===== config.mk =====
export PLATFORM = asap7
export DESIGN_NAME = rr_request_tracker
export DESIGN_NICKNAME = d
export VERILOG_FILES = /design/src/rtl/rr_request_tracker.sv
export SDC_FILE = /design/constraint.sdc
export NUM_CORES = 1
export LEC_CHECK = 0
export ABC_AREA = 1
export ABC_CLOCK_PERIOD_IN_PS = 250
export BUFFER_PORTS_ARGS = -buffer_cell BUFx2_ASAP7_75t_R
export CAP_MARGIN = 10
export CORE_MARGIN = 0.75
export CORE_UTILIZATION = 45
export CORNER = BC
export CTS_CLUSTER_DIAMETER = 8
export DETAILED_ROUTE_END_ITERATION = 12
export HOLD_SLACK_MARGIN = 3.0
export PLACE_DENSITY = 0.71
export SKIP_LAST_GASP = 1
export SYNTH_ARGS = -nofsm -noshare
export SYNTH_HDL_FRONTEND = slang
export SYNTH_SLANG_ARGS = --single-unit

===== constraint.sdc =====
# times in ps, capacitances in fF
create_clock -name clock -period 250 [get_ports clock]
set_input_delay 25 -clock clock [delete_from_list [all_inputs] [get_ports clock]]
set_output_delay 25 -clock clock [all_outputs]
set_load 1 [all_outputs]

===== src/rtl/rr_request_tracker.sv =====
// Per-client outstanding-transaction tracker feeding rr_arbiter.
// Holds request high until granted and flags clients that wait too long for a grant.
module rr_request_tracker #(
  parameter int unsigned CLIENTS = 32,
  parameter int unsigned DEPTH   = 4,
  parameter int unsigned TIMEOUT = 31
) (
  input  logic               clock,
  input  logic               reset,
  input  logic [CLIENTS-1:0] push,
  output logic [CLIENTS-1:0] push_ready,
  output logic [CLIENTS-1:0] request,
  input  logic [CLIENTS-1:0] grant,
  output logic [CLIENTS-1:0] starved,
  output logic               starved_any,
  output logic               grant_err
);

  localparam int unsigned CW = $clog2(DEPTH + 1);
  localparam int unsigned WW = $clog2(TIMEOUT + 1);
  localparam logic [CW-1:0] DEPTH_C   = CW'(DEPTH);
  localparam logic [WW-1:0] TIMEOUT_C = WW'(TIMEOUT);

  logic [CW-1:0] cnt_q [CLIENTS];
  logic [CW-1:0] cnt_d [CLIENTS];
  logic [WW-1:0] age_q [CLIENTS];
  logic [WW-1:0] age_d [CLIENTS];
  logic          starved_any_q, starved_any_d;
  logic          grant_err_q, grant_err_d;
  logic [CLIENTS-1:0] acc, gnt;

  always_comb begin
    request    = '0;
    push_ready = '0;
    starved    = '0;
    for (int unsigned i = 0; i < CLIENTS; i++) begin
      request[i]    = (cnt_q[i] != '0);
      push_ready[i] = (cnt_q[i] < DEPTH_C);
      starved[i]    = (age_q[i] == TIMEOUT_C);
    end
  end

  assign acc         = push & push_ready;
  assign gnt         = grant & request;
  assign starved_any = starved_any_q;
  assign grant_err   = grant_err_q;

  // Push and grant together cancel out; a push while full is dropped even if a grant frees a slot.
  always_comb begin
    for (int unsigned i = 0; i < CLIENTS; i++) begin
      cnt_d[i] = cnt_q[i];
      if (acc[i] && !gnt[i]) begin
        cnt_d[i] = cnt_q[i] + CW'(1);
      end else if (gnt[i] && !acc[i]) begin
        cnt_d[i] = cnt_q[i] - CW'(1);
      end

      age_d[i] = age_q[i];
      if (gnt[i] || !request[i]) begin
        age_d[i] = '0;
      end else if (age_q[i] != TIMEOUT_C) begin
        age_d[i] = age_q[i] + WW'(1);
      end
    end
    starved_any_d = starved_any_q | (|starved);
    grant_err_d   = grant_err_q | (|(grant & ~request));
  end

  always_ff @(posedge clock) begin
    if (reset) begin
      for (int unsigned i = 0; i < CLIENTS; i++) begin
        cnt_q[i] <= '0;
        age_q[i] <= '0;
      end
      starved_any_q <= 1'b0;
      grant_err_q   <= 1'b0;
    end else begin
      cnt_q         <= cnt_d;
      age_q         <= age_d;
      starved_any_q <= starved_any_d;
      grant_err_q   <= grant_err_d;
    end
  end

endmodule

After elaboration in Yosys (flattened, before gate mapping)

Cells that the tools add are included.

Register bits: 258
Bits of input ports: 66
Output and inout bits: 98

$add $sub $neg: 96
Magnitude comparators: 32
Equal/unequal tests: 64
Mux-type cells: 64
Bitwise operators: 6
Reductions and logical operators: 290

Operator list:

| kind                | count |
|---|---|
| $mux 3              | 64 |
| $add 5x1->5 const B | 32 |
| $eq 5x5->1 const B  | 32 |
| $ne 5x5->1 const B  | 32 |
| $add 3x1->3 const B | 32 |
| $and 32x32->32      | 3 |
| $logic_not 1->1     | 96 |
| $lt 3x3->1 const B  | 32 |
| $reduce_bool 3->1   | 32 |
| $sub 3x1->3 const B | 32 |
| $logic_and 1x1->1   | 64 |
| $reduce_bool 2->1   | 32 |
| $reduce_or 2->1     | 32 |
| $reduce_or 32->1    | 2 |
| $logic_or 1x1->1    | 32 |
| $not 32->32         | 1 |
| $or 1x1->1          | 2 |

Logic depth before layout (Yosys ltp)

Word-level depth: 6
Gate-level depth with buffers: 9
Gate-level depth less buffers: 9

Worst setup path before layout

No wires, ideal clock.

Path kind: flip-flop to flip-flop
From: reg cnt_q[20] (netlist bit)
To: reg cnt_q[19] (netlist bit)
Arrival: 190.0 ps
Required time: 234.9 ps
Path slack: 44.9 ps
Stages on the path, launching flop included: 9
Buffers on the path: 0
Cells stage by stage: DFFHQNx1 -> AND3x2 -> INVx4 -> NAND2x2 -> AND3x1 -> INVx1 -> FAx1 -> AOI21x1 -> OA21x2

Word-level cells in the longest chain between the ends: 5
Elaborated cells on any way between the ends: 10
Those cells by class: order compare (1); mux (1); bitwise (2); reduce/logical (6)

Ends and longest elaborated chain:

| what                                        | RTL line | source |
|---|---|---|
| start, declared                             | 24       | `logic [CW-1:0] cnt_q [CLIENTS];` |
| start signal, assigned                      | 78       | `cnt_q <= cnt_d;` |
| $reduce_bool 3->1 (*)                       | 37       | `request[i] = (cnt_q[i] != '0);` |
| named net request[25]                       | 12       | `output logic [CLIENTS-1:0] request,` |
| $and 32x32->32 (*)                          | 44       | `assign gnt = grant & request;` |
| $logic_not 1->1                             | 52       | `if (acc[i] && !gnt[i]) begin` |
| $logic_and 1x1->1                           | 52       |  |
| $mux 3 or $reduce_bool 2->1 (tied branches) | -        |  |

Mark *: on every way through the listed nets, which the timed path passes. The rest lies on a longest branch.
A chain may end at the register's enable or synchronous reset.

Worst setup path in the final report

From: reg age_q[120] (netlist bit)
To: out starved[7]

Word-level cells in the longest chain between the ends: 1

Ends and longest elaborated chain:

| what                   | RTL line | source |
|---|---|---|
| start, declared        | 26       | `logic [WW-1:0] age_q [CLIENTS];` |
| start signal, assigned | 79       | `age_q <= age_d;` |
| $eq 5x5->1             | 39       | `starved[i] = (age_q[i] == TIMEOUT_C);` |
| end, declared          | 14       | `output logic [CLIENTS-1:0] starved,` |

Every way passes these cells.

==> key figures <==
Run
  – Max_cap viols: 0

Critical path
  – Slowest CP cell: DFFHQNx1
  – Cells along the critical path: NOR2x1 -> NAND2x1 -> NOR2x1 -> NAND2x1 -> INVx1 -> BUFx2
  – Type of origin of the critical path: flip-flop
  – Crit. path cell count: 6
  – Worst Path Buf+Inv: 2
  – R2R setup slack: 34 ps
  – Crit Reg-Reg Endpoint: cnt_q[25]
  – Worst Path Required: 225 ps
  – Max incr delay on CP: 44 ps
  – RR Startpoint: cnt_q[26]
  – Critical path class: flip-flop to output port
  – Crit Path Max Fanout: 4
  – CP startpoint: age_q[120]
  – Setup crit end: starved[7]
  – Crit path max-delay family: simple AND/OR/NAND/NOR gates
  – Critical Path Sink Type: output port
  – CP arrival: 212 ps
  – R2R depth: 8

Synth
  – Cell variety after synth: 33
  – Seq/Total Area, Yosys: 36.7%
  – Cells after synthesis: 1539
  – Largest family of logic cells by synthesized area: simple AND/OR/NAND/NOR gates
  – Avg Cell Area, Syn: 0.133 µm²
  – Synthesis-stage register bit count: 258
  – Syn Std Cell Area: 205 µm²
  – Yosys warns: 1
  – Net Count, Synth: 1637
  – Compound-Gate Fraction of Synth Area: 17.9%
  – Xor-xnor portion of the synthesized cell area: 8.02%
  – Simple-gate portion of the synthesized area: 26.7%
  – Adder-cell area share of the yosys netlist: 3.19%

Route
  – WL/cell: 1.71 µm
  – Routed Antenna Nets: 0
  – M3 wire len: 1710 µm
  – Drt first pass iters: 2
  – Total Wirelength: 3410 µm
  – DR vias/cell: 6.34
  – Wire length on M2: 1380 µm
  – DR vias: 12.7k
  – Routed wl M4: 200 µm
  – Drt initial violations: 161
  – Post-route DRC violation count: 0

Floorplanning
  – Die H: 22.8 µm
  – Initial Util: 45.7%
  – Die area: 521 µm²
  – Area of the core: 448 µm²
  – Die W: 22.8 µm
  – Row count: 78
  – Io pins: 164

Global route
  – M3 GRT Util: 17.0%
  – Largest net degree at the start of global routing: 21
  – GRT Total Usage: 7.99%
  – Grt M4 use: 2.05%
  – Vias in the first global route: 12.8k
  – First-pass GRT wire length: 5720 µm
  – Grt total ovfl: 0
  – GR peak layer: M2
  – GR Util M2: 18.0%

STA
  – RSZ-0062 raised after global routing: false
  – Fin crit share: 94.7%
  – Pins Over Slew Limit: 0
  – F_max: 4220 MHz
  – Final Hold Viols: 0
  – Relative slew slack: 72.8%
  – Min cycle time layout: 237 ps
  – Final number of setup-violating endpoints: 0
  – Slew @ Worst Pin: 87.0 ps
  – Hold Slack: 5.26 ps
  – Post-route clock skew: 8.78 ps
  – Setup TNS: 0 ps

Clock network
  – Num CTS Buffers: 24
  – Worst skew pair latency: 72 ps
  – CTS H-tree depth: 1
  – Clock sink count: 258
  – Root Buffer: BUFx8
  – Reg clk slew, reported paths: 12 ps
  – TritonCTS clock tree: done
  – Post-CTS Setup Bufs: 0
  – Clock Path Buffers: 3

Cells and area
  – Filler cells: 2201
  – N_diodes: 0
  – P&R area growth vs syn: 17.2%
  – Final core area utilization: 53.6%
  – Share of layout cells above drive strength 1: 44.5%
  – Non-Filler Instances: 2000
  – Post-route cell area: 240 µm²
  – Nets: 1924

Pwr
  – Power per cell area: 35200 mW/mm²
  – Pleak: 159 nW
  – Max VDD drop: 13600 µV

Run status
  – Status: completed

Place
  – Placer Congestion: 0.534
  – DPL Wire Length: 2610 µm
  – Cell Area, Placed: 221 µm²
  – Dpl cells: 1854
  – Port buffer count: 163

Hold path
  – Hold Path Class: input port to flip-flop
  – Hold Crit Depth: 5
==> per-stage QoR <==
| stage | setup slack, ps | power [W] |
|---|---|---|
| finish | 13.2 | 0.00845 |
| global placement | 43.2 | 0.00670 |
| global route | 2.01 | 0.00875 |
| detailed placement | 35.1 | 0.00675 |
| floorplan | 44.9 | 0.00617 |
| CTS | 9.85 | 0.00851 |
==> tightest hold or removal path: cells and delay by family <==
| kind | cells | cell delay, ps |
|---|---|---|
| simple gates | 1 | 14 |
| compound gates | 1 | 9 |
| buf+inv | 3 | 38 |
==> kinds of logic after synthesis <==
family	count (synthesis)
compound gates	335
xor+xnor	102
fa+ha+maj	32
buf+inv	308
flops	258
simple gates	504
==> cell usage after synthesis <==
master    instances  area, µm²
DFFHQNx1        258       75.2
AND2x2           49       4.29
XNOR2x2           1      0.160
INVx2             5      0.292
NAND3x1          22       3.53
AND2x4            8       1.17
NAND2x2          43       6.27
AOI22x1           6      0.875
INVx3            11      0.802
XOR2x2           97       15.6
FAx1             32       6.53
BUFx2             8      0.583
AO32x1            3      0.350
NOR3x1            7       1.12
AND3x2            7      0.714
AND3x1           42       3.67
AO21x1           18       1.57
AOI221x1          7       1.43
AND3x4           23       4.69
AOI21x1          77       8.98
OA21x2          181       18.5
AOI211x1          1      0.175
OA211x2          10       1.17
XOR2x1            4      0.700
NOR2x1          102       8.92
BUFx3             6      0.525
INVx4            20       1.75
AND4x1            3      0.306
OR3x1            32       2.80
NOR2x2           45       6.56
NAND2x1         121       10.6
INVx1           258       11.3
OAI21x1          32       3.73
==> flip-flops by register name, indices dropped and copies added (netlist names) <==
signal and cells:
starved_any 1, cnt_q 96, grant_err 1, age_q 160
==> layer usage <==
layer / vias to the layer above / share of wire (%)
M7: - / 0
M6: 0 / 0
M5: 0 / 3.6
M4: 138 / 5.9
M3: 374 / 50
M2: 6825 / 40
M1: 5340 / -
==> layout by cell type, fill, tap and decap left out, types with 4 or more instances in the layout <==
master        synthesis  layout
XOR2x2               97      97
BUFx2                 8     265
AND2x4                8       8
FAx1                 32      32
BUFx6f                0       5
NAND2x2              43      43
NAND2x1             121     121
OA211x2              10      10
AO21x1               18      18
NAND3x1              22      22
AOI221x1              7       7
AND3x1               42      42
OAI21x1              32      32
NOR3x1                7       7
XOR2x1                4       4
AND3x2                7       7
BUFx16f               0      22
INVx1               258     257
AND2x2               49      49
OR3x1                32      32
OA21x2              181     181
INVx4                20      20
INVx2                 5       6
NOR2x2               45      45
CKINVDCx5p33          0       5
DFFHQNx1            258     258
BUFx3                 6       6
AND3x4               23      23
NOR2x1              102     102
INVx3                11      14
AOI22x1               6       6
AOI21x1              77      77
==> where the power goes <==
part           internal, W  switching [W]
registers          0.00219       0.000355
clock network     0.000977       0.000743
logic              0.00196        0.00222
total              0.00513        0.00332
==> repair_timing <==
item,CTS,global route
setup endpoints to repair,0,1
hold buffers,100,2
gates resized for setup,0,1
hold endpoints to repair,245,2
==> how the worst min path moves through the flow <==
stage                             to        from  slack, ps
after global placement    age_q[153]  age_q[154]         36
after CTS                 age_q[148]    grant[2]          3
after floorplan           age_q[104]   grant[11]         33
after detailed placement  age_q[108]  age_q[109]         36
final                      age_q[38]   grant[24]          5
after global routing       age_q[38]   grant[24]          3
==> layout make-up <==
cell class / instances / area [µm²] / area share (%)
Multi-Input combinational cell: 973 / 114 / 47.6
Sequential cell: 258 / 75.2 / 31.4
Timing Repair Buffer: 275 / 20.5 / 8.54
Inverter: 294 / 14.1 / 5.89
Clock buffer: 27 / 8.09 / 3.37
Tap cell: 156 / 4.55 / 1.90
Clock inverter: 17 / 3.12 / 1.30
(Power assumes the default switching activity.)
